--- config.mk ---
export PLATFORM = ihp-sg13g2
export DESIGN_NAME = decoder_onehot_seq
export DESIGN_NICKNAME = d
export VERILOG_FILES = /design/src/rtl/decoder_onehot_seq.sv
export SDC_FILE = /design/constraint.sdc
export NUM_CORES = 1
export LEC_CHECK = 0
export BUFFER_PORTS_ARGS = -buffer_cell sg13g2_buf_4
export CAP_MARGIN = 15
export CORE_ASPECT_RATIO = 0.8
export CORE_MARGIN = 20
export CORE_UTILIZATION = 50
export CTS_CLUSTER_DIAMETER = 120
export DETAILED_ROUTE_END_ITERATION = 8
export GPL_TIMING_DRIVEN = 0
export MAX_ROUTING_LAYER = Metal4
export PLACE_DENSITY_LB_ADDON = 0.25
export SLEW_MARGIN = 0
export SYNTH_ARGS = -nofsm -noshare
export SYNTH_HDL_FRONTEND = slang
export SYNTH_SLANG_ARGS = --single-unit
--- constraint.sdc ---
create_clock -name clk -period 1.1 [get_ports clk]
set_input_delay 0.22 -clock clk [delete_from_list [all_inputs] [get_ports clk]]
set_output_delay 0.22 -clock clk [all_outputs]
set_load 0.005 [all_outputs]
--- src/rtl/decoder_onehot_seq.sv ---
// Registered binary-to-one-hot decoder with a valid/ready request port,
// out-of-range error pulse and an auto-scan mode with programmable dwell.
module decoder_onehot_seq #(
    parameter int SEL_W   = 3,
    parameter int OUT_W   = 8,
    parameter int DWELL_W = 8
) (
    input  logic               clk,
    input  logic               rst_n,
    input  logic               en,
    input  logic               mode,
    input  logic               in_valid,
    output logic               in_ready,
    input  logic [SEL_W-1:0]   sel,
    input  logic [DWELL_W-1:0] dwell,
    input  logic               stop,
    output logic [OUT_W-1:0]   data_out,
    output logic               out_valid,
    output logic               err,
    output logic               wrap,
    output logic               busy
);

    typedef enum logic {IDLE, SCAN} state_t;

    // One extra bit so the limit compare also works when OUT_W == 2**SEL_W.
    localparam logic [SEL_W:0]   OUT_LIM = (SEL_W + 1)'(OUT_W);
    localparam logic [SEL_W-1:0] IDX_MAX = SEL_W'(OUT_W - 1);

    state_t             state;
    logic [SEL_W-1:0]   idx;
    logic [DWELL_W-1:0] cnt;
    logic [DWELL_W-1:0] dwell_q;
    logic               sel_oor;
    logic               accept;

    function automatic logic [OUT_W-1:0] onehot(input logic [SEL_W-1:0] i_sel);
        logic [OUT_W-1:0] o;
        o = '0;
        for (int i = 0; i < OUT_W; i++) begin
            o[i] = (i_sel == SEL_W'(i));
        end
        return o;
    endfunction

    assign in_ready = en && (state == IDLE);
    assign accept   = in_valid && in_ready;
    assign sel_oor  = ({1'b0, sel} >= OUT_LIM);

    always_ff @(posedge clk or negedge rst_n) begin
        if (!rst_n) begin
            state     <= IDLE;
            idx       <= '0;
            cnt       <= '0;
            dwell_q   <= '0;
            data_out  <= '0;
            out_valid <= 1'b0;
            err       <= 1'b0;
            wrap      <= 1'b0;
            busy      <= 1'b0;
        end else if (!en) begin
            err  <= 1'b0;
            wrap <= 1'b0;
        end else begin
            err  <= 1'b0;
            wrap <= 1'b0;
            case (state)
                IDLE: begin
                    if (accept) begin
                        if (sel_oor) begin
                            data_out  <= '0;
                            out_valid <= 1'b0;
                            err       <= 1'b1;
                        end else if (mode) begin
                            state     <= SCAN;
                            busy      <= 1'b1;
                            idx       <= sel;
                            cnt       <= '0;
                            dwell_q   <= dwell;
                            data_out  <= onehot(sel);
                            out_valid <= 1'b1;
                        end else begin
                            data_out  <= onehot(sel);
                            out_valid <= 1'b1;
                        end
                    end
                end
                SCAN: begin
                    // stop wins over an advance or wrap due on the same edge
                    if (stop) begin
                        state     <= IDLE;
                        busy      <= 1'b0;
                        data_out  <= '0;
                        out_valid <= 1'b0;
                        cnt       <= '0;
                    end else if (cnt == dwell_q) begin
                        cnt <= '0;
                        if (idx == IDX_MAX) begin
                            idx      <= '0;
                            wrap     <= 1'b1;
                            data_out <= onehot('0);
                        end else begin
                            idx      <= idx + SEL_W'(1);
                            data_out <= onehot(idx + SEL_W'(1));
                        end
                    end else begin
                        cnt <= cnt + DWELL_W'(1);
                    end
                end
                default: state <= IDLE;
            endcase
        end
    end

endmodule

* Yosys cells after proc, flatten, opt, wreduce, memory -nomap -nowiden
Cells that the tools add are included. W data, S select, Z words.
Word-level totals: bits in registers 31, input port bits 17, output and inout bits 13
Operators by class: add/sub/neg operators 2, equal/unequal tests 22, muxes and demuxes 31, bitwise logic cells 1, reduce and logical (&&, ||, !) cells 10
Operators with widths (number):
- $mux W8 | 8
- $pmux W8 S2 | 2
- $eq A3 B3 Y1 const B | 9
- $mux W3 | 5
- $eq A3 B2 Y1 const B | 4
- $mux W1 | 12
- $reduce_and A3 Y1 | 3
- $add A8 B1 Y8 const B | 1
- $eq A8 B8 Y1 | 1
- $ne A2 B2 Y1 const B | 4
- $reduce_and A4 Y1 | 2
- $eq A3 B1 Y1 const B | 2
- $logic_not A3 Y1 | 2
- $pmux W1 S2 | 3
- $pmux W3 S2 | 1
- $reduce_and A5 Y1 | 1
- $add A3 B1 Y3 const B | 1
- $ne A3 B2 Y1 const B | 1
- $logic_and A1 B1 Y1 | 2
- $ne A2 B1 Y1 const B | 1
- $not A1 Y1 | 1

* Depth between registers and ports, before layout
Gate-level depths: netlist of the first run.
depth after elaboration 6, depth in mapped cells 7

* Worst setup path after synthesis of the first run
No wires, ideal clock.
kind register -> register, start point register cnt[0], end point register data_out[2], setup time 122 ps, data arrival time 1055 ps, required time 978 ps, path slack -77 ps, cell stages (with the launch flop) 8, period minus slack after synthesis 1177 ps, path through dfrbpq_1 -> xnor2_1 -> nand4_1 -> o21ai_1 -> buf_2 -> nor2b_2 -> buf_8 -> mux2_1
On the way: cells in the longest elaborated chain, start to end 3
Ends and longest elaborated chain:
- from (decl) | line 32 | logic [DWELL_W-1:0] cnt;
- from (signal assigned) | line 107 | cnt <= cnt + DWELL_W'(1);
- $eq A8 B8 Y1 | line 96 | end else if (cnt == dwell_q) begin
- $ne A3 B2 Y1 (no line)
- $reduce_and A3 Y1 (no line)
- to (signal assigned) | line 83 | data_out <= onehot(sel);
- to (signal assigned) | line 101 | data_out <= onehot('0);
- to (signal assigned) | line 104 | data_out <= onehot(idx + SEL_W'(1));
- to (decl) | line 17 | output logic [OUT_W-1:0] data_out,
Every way passes these cells. A chain may end at the register's enable or synchronous reset.

* Worst setup path after layout of the first run
start point register cnt[7], end point register data_out[1]
Same word-level chain as after synthesis.

==> run summary, run 1 <==
Floorplanning
• **# rows** 17
• **number of well taps** 0
• **Die Ht** 109 um
• **starting density of the core** 54.0%
• **die area** 13800 um2
• **horizontal extent of the die** 127 um
• **Top Ports** 30
• **Floorplan Core Area** 5550 um2

Detailed routing
• **routed length on Metal2** 3.10 mm
• **amount of wire on Metal3 after detailed routing** 3.08 mm
• **per-cell via count in the routed design** 6.16
• **highest metal layer with signal wires** Metal4
• **DR WL Metal4** 151 um
• **WL/cell** 26.0 um
• **total wire length after detailed routing** 6.33 mm
• **DRC violations left** 0
• **detailed-router iteration count before antenna repair** 4
• **violation count after the first detailed-routing iteration** 81
• **Routed Antenna Nets** 0
• **overall via count from detail_route** 1496

Power
• **fraction of power consumed by combinational cells** 20.5%
• **leakage component of the power** 126 nW
• **cell internal pwr** 2.55 mW
• **peak supply drop** 0.00769 V
• **share of power burned in registers** 59.3%
• **Pwr per Cell Area** 805 nW/um2
• **power share of the clock group** 20.2%
• **Pwr Total** 3.23 mW
• **NetSw** 686 uW
• **switching share of power** 21.2%

STA
• **worst slack on hold paths** 0.187 ns
• **Max-Slew Margin vs Limit** 89.6%
• **pins over their slew limit** 0
• **setup tns final** -2.10 ns
• **max frequency** 0.793 GHz
• **Setup WS post-layout** -0.161 ns
• **final critical-path required period** 1.26 ns
• **max-fanout violation count** 0
• **transition time at the pin with the least slew margin** 0.262 ns
• **unrepaired setup endpoints after global routing** true
• **Final Hold Violating Endpoints** 0
• **post-route clock period utilization** 115%
• **Final Setup Violations** 16
• **final worst clock skew** 0.00497 ns

Placement
• **GP Congestion** 0.601
• **final HPWL from detailed placement** 4.39 mm
• **I/O Buffers** 28
• **placement-stage worst setup slack** -0.270 ns

GRT
• **wire length of the first global-routing pass** 9.70 mm
• **vias in the first global route** 1532
• **total overflow reported by the global router** 0
• **antenna violations before repair** 0
• **global routing usage summed across all routing layers** 8.89%
• **largest net degree at the start of global routing** 9

Run status
• **status** finished with violations
• **violations in the final reports** setup timing

Cells and area
• **net total in the final layout** 255
• **area added between synthesis and finish** 33.9%
• **commonest cells after routing, fill and taps aside** buf_4 (38), buf_1 (32), o21ai_1 (22)
• **most common cell after layout, fill and taps aside** buf_4
• **number of fill cells** 255
• **number of antenna diodes** 0
• **share of post-route cells with drive strength above 1** 29.2%

Clocking
• **CTS root buf** buf_4
• **insertion delay of the later-clocked pin in the worst-skew pair** 0.22 ns
• **H-tree lvl count** 3
• **Hold Buf Count CTS** 0
• **Clk pin slew, worst setup/hold paths** 0.04 ns
• **TritonCTS buffer count** 9
• **TritonCTS clock tree** done
• **clock net sink count** 31
• **clk buf depth** 2

Yosys
• **Unique masters post-synth** 26
• **number of synthesized register bits** 31
• **synthesized instance count** 171
• **complex-gate fraction of the synthesized area** 11.6%
• **Net Count, Synth** 188
• **combinational family with the most area after synthesis** simple AND/OR/NAND/NOR gates
• **Post-Synthesis Cell Area** 3000 um2
• **average cell area after synthesis** 17.5 um2
• **proportion of synthesized area in mux cells** 10.9%
• **sequential cell area fraction in the yosys report** 50.6%
• **Simple-Gate Fraction of Synth Area** 18.8%
• **synthesized-area fraction occupied by xor and xnor cells** 3.87%
• **synthesis warning total** 1

Worst setup path
• **Critical Path Slowest Stage Cell** dfrbpq_2
• **Worst Path Arrival** 1.36 ns
• **startpoint types** flop
• **CP Cell Sequence** xnor2_1, nand4_1, o21ai_1, buf_2, nor2b_2, buf_8, mux2_1
• **Crit. End Element** flop
• **CP bufs+invs** 2
• **Worst EP required** 1.20 ns
• **category of cells accounting for the largest share of critical-path delay** simple AND/OR/NAND/NOR gates
• **type of the setup path with the least slack** flop to flop
• **Max FO, Critical Path** 8
• **critical path's largest stage delay** 0.21 ns

Run
• **number of maximum-capacitance constraint violations** 0

Hold path
• **worst hold-check path type** input pin to flop

## path summary, 6_finish.rpt
path | startpoint | end | slack [ns] | cells after the start
worst min register to register | out_valid$_DFFE_PN0P_ | out_valid$_DFFE_PN0P_ | 0.30 | 2
min in group asynchronous | rst_n | cnt[7]$_DFFE_PN0P_ | 0.33 | 2
max in group asynchronous | rst_n | dwell_q[1]$_DFFE_PN0P_ | 0.48 | 3
worst max-delay path | cnt[7]$_DFFE_PN0P_ | data_out[1]$_DFFE_PN0P_ | -0.16 | 7
worst min-delay path | dwell[2] | dwell_q[2]$_DFFE_PN0P_ | 0.19 | 2
worst max register to register | cnt[7]$_DFFE_PN0P_ | data_out[1]$_DFFE_PN0P_ | -0.16 | 7
## flip-flops by register name, indices dropped and copies added (netlist names)
| register | count |
|---|---|
| busy | 1 |
| cnt | 8 |
| data_out | 8 |
| dwell_q | 8 |
| idx | 3 |
| out_valid | 1 |
| state | 1 |
| wrap | 1 |
## per-stage QoR
step / area, um2 / instances / util, %
3_3_place_gp: 3410 / 199 / 61.5
5_1_grt: 4020 / 243 / 72.3
4_1_cts: 3930 / 239 / 70.7
3_5_place_dp: 3490 / 209 / 62.8
6_report: 4020 / 243 / 72.3
2_1_floorplan: 3010 / 171 / -
## power by group through the flow
stage,clock (mW),combinational [mW],sequential [mW]
floorplan,0,0.342,1.90
global placement,0,0.526,1.92
detailed placement,0,0.557,1.92
CTS,0.665,0.630,1.91
global route,0.706,0.716,1.93
finish,0.654,0.663,1.92
## cell usage after synthesis
cell / count / area (um2)
nor2b_1: 5 / 45.4
a22oi_1: 2 / 21.7
dfrbpq_1: 31 / 1520
and2_1: 4 / 36.3
inv_1: 8 / 43.5
nand3_1: 2 / 18.1
nand2b_1: 4 / 36.3
nand2_1: 19 / 138
nor2_1: 5 / 36.3
buf_2: 2 / 18.1
a21o_1: 7 / 88.9
mux2_1: 18 / 327
nor3_1: 5 / 45.4
a21oi_1: 4 / 36.3
buf_8: 1 / 23.6
nand3b_1: 2 / 25.4
tielo: 1 / 7.26
and3_1: 2 / 25.4
nand4_1: 5 / 54.4
nor4_1: 6 / 65.3
or2_1: 1 / 9.07
o21ai_1: 22 / 200
xnor2_1: 8 / 116
buf_1: 5 / 36.3
and4_1: 1 / 14.5
nor2b_2: 1 / 12.7
## per-layer routing
| metal | track usage, % | up-vias |
|---|---|---|
| Metal3 | 11.2 | 32 |
| Metal1 | - | 762 |
| Metal5 | - | - |
| Metal4 | 0 | 0 |
| Metal2 | 14.9 | 702 |
## cell families after synthesis
| group | Yosys count |
|---|---|
| AOI/OAI and AO/OA | 35 |
| xor gates and xnor gates | 8 |
| other | 1 |
| DFF | 31 |
| muxes | 18 |
| buffers and inverters | 16 |
| and+or+nand+nor | 62 |
## worst register-to-register path, stage delays in order, from the launching register on
cell	delay (ns)
dfrbpq_2	0.21
xnor2_1	0.10
nand4_1	0.17
o21ai_1	0.15
buf_2	0.13
nor2b_2	0.13
buf_8	0.11
mux2_1	0.16
## area by class of cell
cell class | count | area [um2] | share of cell area, %
Tie cell | 1 | 7.26 | 0.181
Sequential cell | 31 | 1540 | 38.4
Multi-Input combinational cell | 123 | 1420 | 35.4
Buffer | 7 | 107 | 2.67
Clock inverter | 1 | 5.44 | 0.136
Clock buffer | 15 | 174 | 4.34
Inverter | 8 | 43.5 | 1.08
Timing Repair Buffer | 57 | 715 | 17.8
## timing repair
item                       4_1_cts  5_1_grt
pin swaps                       12        8
gates cloned                     0        0
setup endpoints to repair       26       28
gates resized for setup         20       12
setup buffers                   14        8
Note: power is estimated with default switching activity, not from simulation.
==> run 2, diff against run 1 <==
--- a/config.mk
+++ b/config.mk
@@ -5,6 +5,7 @@
 export SDC_FILE = /design/constraint.sdc
 export NUM_CORES = 1
 export LEC_CHECK = 0
+export ABC_AREA = 1
 export BUFFER_PORTS_ARGS = -buffer_cell sg13g2_buf_4
 export CAP_MARGIN = 15
 export CORE_ASPECT_RATIO = 0.8
==> run 2 against run 1 <==
  * The run now ends clean
  * Clock power decreased by 14%
  * Sequential power rose by 18%
  * Synthesized cell count is 2.9% higher
  * Setup slack better by 0.20 ns
  * Via count shrank 8.2%
  * Die area fell by 1.1%
  * Total power rose by 23%
  * Global-route usage decreased by 0.87 points
  * Fmax up 19%
  * Final cell count decreased by 2.5%
  * Critical path type unchanged
==> run summary, run 2 <==
STA
• **setup tns final** 0 ns, +2.10 ns
• **max-fanout violation count** 0, unchanged
• **max frequency** 0.941 GHz, +19%
• **pins over their slew limit** 0, unchanged
• **Max-Slew Margin vs Limit** 90.6%, +1.0 points
• **final critical-path required period** 1.06 ns, -0.198 ns
• **unrepaired setup endpoints after global routing** true
• **Setup WS post-layout** 0.0375 ns, +0.198 ns
• **Final Hold Violating Endpoints** 0, unchanged
• **transition time at the pin with the least slew margin** 0.237 ns, -0.0253 ns
• **post-route clock period utilization** 96.6%, -18 points
• **Final Setup Violations** 0, -16
• **final worst clock skew** 0.00831 ns, +0.00334 ns

GRT
• **antenna violations before repair** 0, unchanged
• **total overflow reported by the global router** 0, unchanged
• **global routing usage summed across all routing layers** 8.03%, -0.87 points
• **vias in the first global route** 1407, -8.2%
• **largest net degree at the start of global routing** 9, unchanged
• **wire length of the first global-routing pass** 8.60 mm, -11%

Worst setup path
• **end of the worst register-to-register path** cnt[7]$_DFFE_PN0P_
• **CP bufs+invs** 3, +1
• **Worst EP required** 1.20 ns, about the same
• **startpoint types** flop
• **Crit. End Element** flop
• **type of the setup path with the least slack** flop to flop
• **Critical Path Slowest Stage Cell** dfrbpq_2
• **reg2reg path depth** 9, +2
• **cell type with the highest occurrence count on the critical path** nand2_2
• **CP Cell Sequence** inv_8, a21oi_2, buf_8, buf_16, nand2_2, nor3_2, nand2_2, xor2_1, nor2b_2
• **category of cells accounting for the largest share of critical-path delay** simple AND/OR/NAND/NOR gates
• **critical path's largest stage delay** 0.23 ns, +0.02 ns
• **Reg-to-Reg Start** state$_DFFE_PN0P_
• **slack of the worst reg-to-reg path** 0.04 ns, +0.20 ns
• **Max FO, Critical Path** 5, -3
• **Worst Path Arrival** 1.17 ns, -0.19 ns

Yosys
• **synthesis warning total** 1, unchanged
• **Commonest cells post-synth** nand2_1 (34), dfrbpq_1 (31), inv_1 (17)
• **number of synthesized register bits** 31, unchanged
• **Post-Synthesis Cell Area** 2950 um2, -1.6%
• **proportion of netlist area held by the largest area contributor** 51.5%, +0.84 points
• **largest area contributor in the netlist** dfrbpq_1
• **Unique masters post-synth** 30, +15%
• **sequential cell area fraction in the yosys report** 51.5%, +0.84 points
• **dominant cell by count in the synthesized netlist** nand2_1
• **synthesized instance count** 176, +2.9%
• **cells taking the most area after synthesis** dfrbpq_1 (51%), nand2_1 (8.4%), mux2_1 (4.9%)
• **Net Count, Synth** 193, +2.7%
• **Main synth FF type** dfrbpq_1
• **average cell area after synthesis** 16.8 um2, -4.4%

Detailed routing
• **WL/cell** 23.3 um, -10%
• **detailed-router iteration count before antenna repair** 6, +2
• **violation count after the first detailed-routing iteration** 104, +28%
• **per-cell via count in the routed design** 5.79, -5.9%
• **overall via count from detail_route** 1373, -8.2%
• **total wire length after detailed routing** 5.53 mm, -13%
• **DRC violations left** 0, unchanged
• **Routed Antenna Nets** 0, unchanged

Cells and area
• **net total in the final layout** 255, unchanged
• **area added between synthesis and finish** 26.0%
• **number of fill cells** 250, -2.0%
• **largest registers in the final layout** cnt: 8 flops, data_out: 8 flops, dwell_q: 8 flops
• **commonest cells after routing, fill and taps aside** buf_4 (40), nand2_1 (34), dfrbpq_1 (21)
• **most common cell after layout, fill and taps aside** buf_4
• **post-layout instance count excluding filler cells** 237, -2.5%
• **share of post-route cells with drive strength above 1** 29.5%, +0.32 points
• **Util after Layout** 67.7%, -4.6 points
• **number of antenna diodes** 0, unchanged

Hold path
• **end point of the worst hold path** dwell_q[1]$_DFFE_PN0P_
• **startpoint of the lowest-slack hold path** dwell[1]
• **worst hold-check path type** input pin to flop
• **Hold Path Depth** 2, unchanged

Clocking
• **clock net sink count** 31, unchanged
• **TritonCTS clock tree** done
• **Clk pin slew, worst setup/hold paths** 0.04 ns, about the same
• **insertion delay of the later-clocked pin in the worst-skew pair** 0.23 ns, about the same
• **clk buf depth** 2, unchanged
• **CTS root buf** buf_4
• **H-tree lvl count** 3, unchanged
• **TritonCTS buffer count** 9, unchanged
• **Hold Buf Count CTS** 0, unchanged

Floorplanning
• **number of well taps** 0, unchanged
• **horizontal extent of the die** 126 um, -0.56%
• **Top Ports** 30, unchanged
• **die area** 13700 um2, -1.1%
• **# rows** 17, unchanged
• **starting density of the core** 53.7%, -0.29 points
• **Die Ht** 109 um, -0.52%
• **Floorplan Core Area** 5490 um2, -1.1%

Power
• **fraction of power consumed by combinational cells** 29.0%, +8.5 points
• **Pwr Total** 3.98 mW, +23%
• **share of power burned in registers** 57.0%, -2.3 points
• **NetSw** 988 uW, +44%
• **leakage component of the power** 141 nW, +12%
• **switching share of power** 24.8%, +3.6 points
• **cell internal pwr** 2.99 mW, +18%
• **power share of the clock group** 14.1%, -6.1 points
• **Pwr per Cell Area** 1070 nW/um2, +33%
• **peak supply drop** 0.0137 V, +78%

Placement
• **GP Congestion** 0.602, +0.22%
• **count of placed standard cells including taps** 213, +1.9%
• **placement-stage worst setup slack** -0.209 ns, +0.0611 ns
• **I/O Buffers** 28, unchanged
• **final HPWL from detailed placement** 4.08 mm, -7.1%

Run
• **number of maximum-capacitance constraint violations** 0, unchanged

Run status
• **status** finished, final reports clean

==> run 2: cell types whose count changed in the layout (fill, tap and decap cells not counted), sizes merged, moves of 4 or more <==
| cell | change |
|---|---|
| nor2b | -4 |
| a22oi | +6 |
| buf | -14 |
| nor2 | +9 |
| nand3 | +5 |
| o21ai | -8 |
| nor4 | -5 |
| inv | +11 |
| a21o | -6 |
| mux2 | -10 |
| nand4 | -5 |
| nand2 | +20 |
==> run 2: kinds of logic after synthesis <==
group                     Yosys count  synth area share, %
AOI/OAI and AO/OA                  28                 9.40
xor gates and xnor gates           11                 5.41
buffers and inverters              24                 7.57
DFF                                31                 51.5
muxes                               8                 4.92
other                               1                0.246
and+or+nand+nor                    73                 21.0
==> run 2: worst reg2reg max path: cells and delay by family (launching register included) <==
kind            cells  stage delay [ns]
flops               1             0.23
compound gates      1             0.11
xor+xnor            1             0.11
simple gates        4             0.28
buf+inv             3             0.21
==> run 2: power groups by stage <==
stage | registers, mW | clock network [mW] | logic, mW
final | 2.27 | 0.560 | 1.15
after global routing | 2.30 | 0.633 | 1.27
after CTS | 2.25 | 0.577 | 1.16
after detailed placement | 2.25 | 0 | 1.11
after global placement | 2.24 | 0 | 1.05
after floorplan | 2.21 | 0 | 0.749
==> run 2: layout make-up <==
cell class / instances / area [um2] / area share [%]
sequential: 31 / 1540 / 41.4
multi-input combinational: 120 / 1210 / 32.6
timing repair buffer: 52 / 646 / 17.4
clock buffer: 9 / 131 / 3.52
inverter: 19 / 118 / 3.17
buffer: 4 / 59.9 / 1.61
tie: 1 / 7.26 / 0.195
clock inverter: 1 / 5.44 / 0.146
==> run 2: timing repair <==
action	4_1_cts	5_1_grt
endpoints found under the setup margin	23	18
pin swaps	4	11
setup buffers	4	11
gates resized for setup	14	9
==> run 2: worst max-delay path by stage <==
stage	start	to	slack (ns)	cells after the start
after CTS	state$_DFFE_PN0P_	cnt[7]$_DFFE_PN0P_	-0.0007	10
after detailed placement	in_valid	dwell_q[3]$_DFFE_PN0P_	-0.21	9
after floorplan	state$_DFFE_PN0P_	cnt[7]$_DFFE_PN0P_	0.11	9
after global routing	state$_DFFE_PN0P_	cnt[6]$_DFFE_PN0P_	-0.06	9
final	state$_DFFE_PN0P_	cnt[7]$_DFFE_PN0P_	0.04	9
after global placement	in_valid	cnt[7]$_DFFE_PN0P_	0.001	9
==> run 2: through the flow <==
step                      hold WS, ns  cell area [um2]
after floorplan                 0.275             2950
after global placement          0.280             3360
after detailed placement        0.285             3420
after CTS                       0.177             3650
after global routing            0.162             3720
final                           0.189             3720
==> run 2: metal layers <==
layer	GRT usage, %	routed length, um	up-vias
Metal2	13.9	2860	636
Metal5	-	0	-
Metal1	-	-	717
Metal4	0	92	0
Metal3	9.65	2570	20
==> run 3, diff against run 2 <==
--- a/config.mk
+++ b/config.mk
@@ -7,15 +7,17 @@
 export LEC_CHECK = 0
 export ABC_AREA = 1
 export BUFFER_PORTS_ARGS = -buffer_cell sg13g2_buf_4
-export CAP_MARGIN = 15
+export CAP_MARGIN = 20
 export CORE_ASPECT_RATIO = 0.8
 export CORE_MARGIN = 20
 export CORE_UTILIZATION = 50
+export CTS_BUF_LIST = sg13g2_buf_4 sg13g2_buf_8 sg13g2_buf_16
 export CTS_CLUSTER_DIAMETER = 120
 export DETAILED_ROUTE_END_ITERATION = 8
 export GPL_TIMING_DRIVEN = 0
 export MAX_ROUTING_LAYER = Metal4
 export PLACE_DENSITY_LB_ADDON = 0.25
+export SETUP_SLACK_MARGIN = 0.4
 export SLEW_MARGIN = 0
 export SYNTH_ARGS = -nofsm -noshare
 export SYNTH_HDL_FRONTEND = slang
==> run 3 against run 2 <==
  * The run now ends with setup timing unresolved
  * Count of clock-buffer cells in the layout stayed put
  * Total power is 19% higher
  * Fmax is 10% lower
  * Final cell count is 13% higher
==> run summary, run 3 (same netlist as run 2, synthesis figures left out) <==
Run status
• **status** finished with violations
• **violations in the final reports** setup timing

Hold path
• **worst hold-check path type** input pin to flop

Power
• **Pwr Total** 4.73 mW, +19%
• **leakage component of the power** 121 nW, -14%
• **peak supply drop** 0.00871 V, -36%
• **Pwr per Cell Area** 1090 nW/um2, +1.6%

STA
• **final worst clock skew** 0.0111 ns, +0.00280 ns
• **Final Hold Violating Endpoints** 0, unchanged
• **final critical-path required period** 1.18 ns, +0.119 ns
• **transition time at the pin with the least slew margin** 0.240 ns, +0.00346 ns
• **setup tns final** -0.964 ns, -0.964 ns
• **unrepaired setup endpoints after global routing** true
• **Final Setup Violations** 21, +21
• **max frequency** 0.846 GHz, -10%
• **pins over their slew limit** 0, unchanged
• **post-route clock period utilization** 107%, +11 points
• **worst slack on hold paths** 0.180 ns, -0.00874 ns
• **Max-Slew Margin vs Limit** 90.4%, -0.14 points
• **max-fanout violation count** 0, unchanged
• **Setup WS post-layout** -0.0816 ns, -0.119 ns

Clocking
• **TritonCTS clock tree** done
• **CTS root buf** buf_4
• **Hold Buf Count CTS** 0, unchanged
• **Clk pin slew, worst setup/hold paths** 0.04 ns, about the same
• **TritonCTS buffer count** 9, unchanged
• **insertion delay of the later-clocked pin in the worst-skew pair** 0.23 ns, about the same
• **clock net sink count** 31, unchanged
• **H-tree lvl count** 3, unchanged
• **clk buf depth** 2, unchanged

Cells and area
• **Util after Layout** 79.2%, +12 points
• **Multi-input gate area** 1290 um2, +6.1%
• **largest registers in the final layout** cnt: 8 flops, data_out: 8 flops, dwell_q: 8 flops
• **area added between synthesis and finish** 47.4%
• **Seq. cell area** 1550 um2, +0.71%
• **most common cell after layout, fill and taps aside** buf_1
• **net total in the final layout** 279, +9.4%
• **number of antenna diodes** 0, unchanged
• **share of post-route cells with drive strength above 1** 41.2%, +12 points
• **number of fill cells** 191, -24%
• **commonest cells after routing, fill and taps aside** buf_1 (33), buf_4 (27), inv_1 (21), nand2_2 (21), nand2_1 (18)

Placement
• **GP Congestion** 0.605, +0.52%
• **final HPWL from detailed placement** 4.26 mm, +4.4%
• **I/O Buffers** 28, unchanged

Worst setup path
• **critical path startpoint** state$_DFFE_PN0P_
• **startpoint types** flop
• **CP Cell Sequence** buf_16, buf_16, inv_8, a21oi_2, buf_1, inv_2, nor2_2, nand2_2, buf_8, buf_16, mux2_1
• **Reg-to-Reg Start** state$_DFFE_PN0P_
• **cell type with the highest occurrence count on the critical path** buf_16
• **logic depth of the worst path, buffers included** 11, +2
• **critical path's largest stage delay** 0.21 ns, -0.02 ns
• **Max FO, Critical Path** 8, +3
• **CP bufs+invs** 7, +4
• **Critical Path Slowest Stage Cell** dfrbpq_2
• **category of cells accounting for the largest share of critical-path delay** buffers and inverters
• **Worst Path Arrival** 1.29 ns, +0.12 ns
• **Crit. End Element** flop
• **Worst EP required** 1.21 ns, about the same
• **end of the worst register-to-register path** dwell_q[3]$_DFFE_PN0P_
• **end of the critical path** dwell_q[3]$_DFFE_PN0P_
• **slack of the worst reg-to-reg path** -0.08 ns, -0.12 ns
• **reg2reg path depth** 11, +2
• **type of the setup path with the least slack** flop to flop

GRT
• **total overflow reported by the global router** 0, unchanged
• **wire length of the first global-routing pass** 10.0 mm, +16%
• **vias in the first global route** 1609, +14%
• **global routing usage summed across all routing layers** 9.19%, +1.2 points
• **largest net degree at the start of global routing** 9, unchanged
• **antenna violations before repair** 0, unchanged

Detailed routing
• **Routed Antenna Nets** 0, unchanged
• **overall via count from detail_route** 1579, +15%
• **WL/cell** 26.2 um, +12%
• **detailed-router iteration count before antenna repair** 4, -2
• **total wire length after detailed routing** 6.99 mm, +27%
• **per-cell via count in the routed design** 5.91, +2.1%
• **violation count after the first detailed-routing iteration** 173, +66%
• **DRC violations left** 0, unchanged

Floorplanning
• **Top Ports** 30, unchanged
• **starting density of the core** 53.7%, unchanged
• **Die Ht** 109 um, unchanged
• **die area** 13700 um2, unchanged
• **Floorplan Core Area** 5490 um2, unchanged
• **horizontal extent of the die** 126 um, unchanged
• **# rows** 17, unchanged
• **number of well taps** 0, unchanged

Run
• **number of maximum-capacitance constraint violations** 0, unchanged

-- run 3: worst min path at each step --
stage                                       start  slack (ns)                      end  depth (start not counted)
after CTS                                dwell[0]        0.18   dwell_q[0]$_DFFE_PN0P_                          2
after floorplan           data_out[5]$_DFFE_PN0P_        0.27  data_out[5]$_DFFE_PN0P_                          2
after detailed placement  data_out[2]$_DFFE_PN0P_        0.29  data_out[2]$_DFFE_PN0P_                          2
after global routing                     dwell[7]        0.16   dwell_q[7]$_DFFE_PN0P_                          2
after global placement      out_valid$_DFFE_PN0P_        0.28    out_valid$_DFFE_PN0P_                          2
final                                    dwell[0]        0.18   dwell_q[0]$_DFFE_PN0P_                          2
-- run 3: per-stage QoR --
stage / instances / setup WS [ns] / cell area (um2)
after global placement: 204 / -0.0236 / 3400
after detailed placement: 213 / -0.404 / 3460
after global routing: 267 / -0.135 / 4350
final: 267 / -0.0816 / 4350
after floorplan: 176 / 0.120 / 2990
after CTS: 257 / -0.0265 / 4170
-- run 3: worst reg2reg max path, stage by stage, from the launching register on --
cell,delay [ns]
dfrbpq_2,0.21
buf_16,0.08
buf_16,0.06
inv_8,0.02
a21oi_2,0.09
buf_1,0.11
inv_2,0.04
nor2_2,0.07
nand2_2,0.07
buf_8,0.09
buf_16,0.08
mux2_1,0.14
-- run 3: metal layers --
metal   up-vias  wire [um]  track usage (%)
Metal2      712       3560             16.8
Metal1      779          -                -
Metal5        -          0                -
Metal3       88       2830             10.4
Metal4        0        603                0
-- run 3: power breakdown --
part / internal, mW / total, mW / switching (mW)
Sequential: 2.08 / 2.28 / 0.201
Clock: 0.318 / 0.616 / 0.298
Combinational: 1.08 / 1.83 / 0.753
Total: 3.48 / 4.73 / 1.25
-- run 3: cell type report --
class / count / share of cell area [%]
Timing Repair Buffer: 75 / 25.1
Buffer: 5 / 2.84
Multi-Input combinational cell: 120 / 29.6
Tie cell: 1 / 0.167
Sequential cell: 31 / 35.6
Clock buffer: 9 / 3.01
Clock inverter: 7 / 0.876
Inverter: 19 / 2.84
-- run 3: what timing repair did --
item	in CTS	in global routing
resized for setup	46	22
setup buffers	28	10
setup endpoints to repair	51	43
pin swaps	4	9
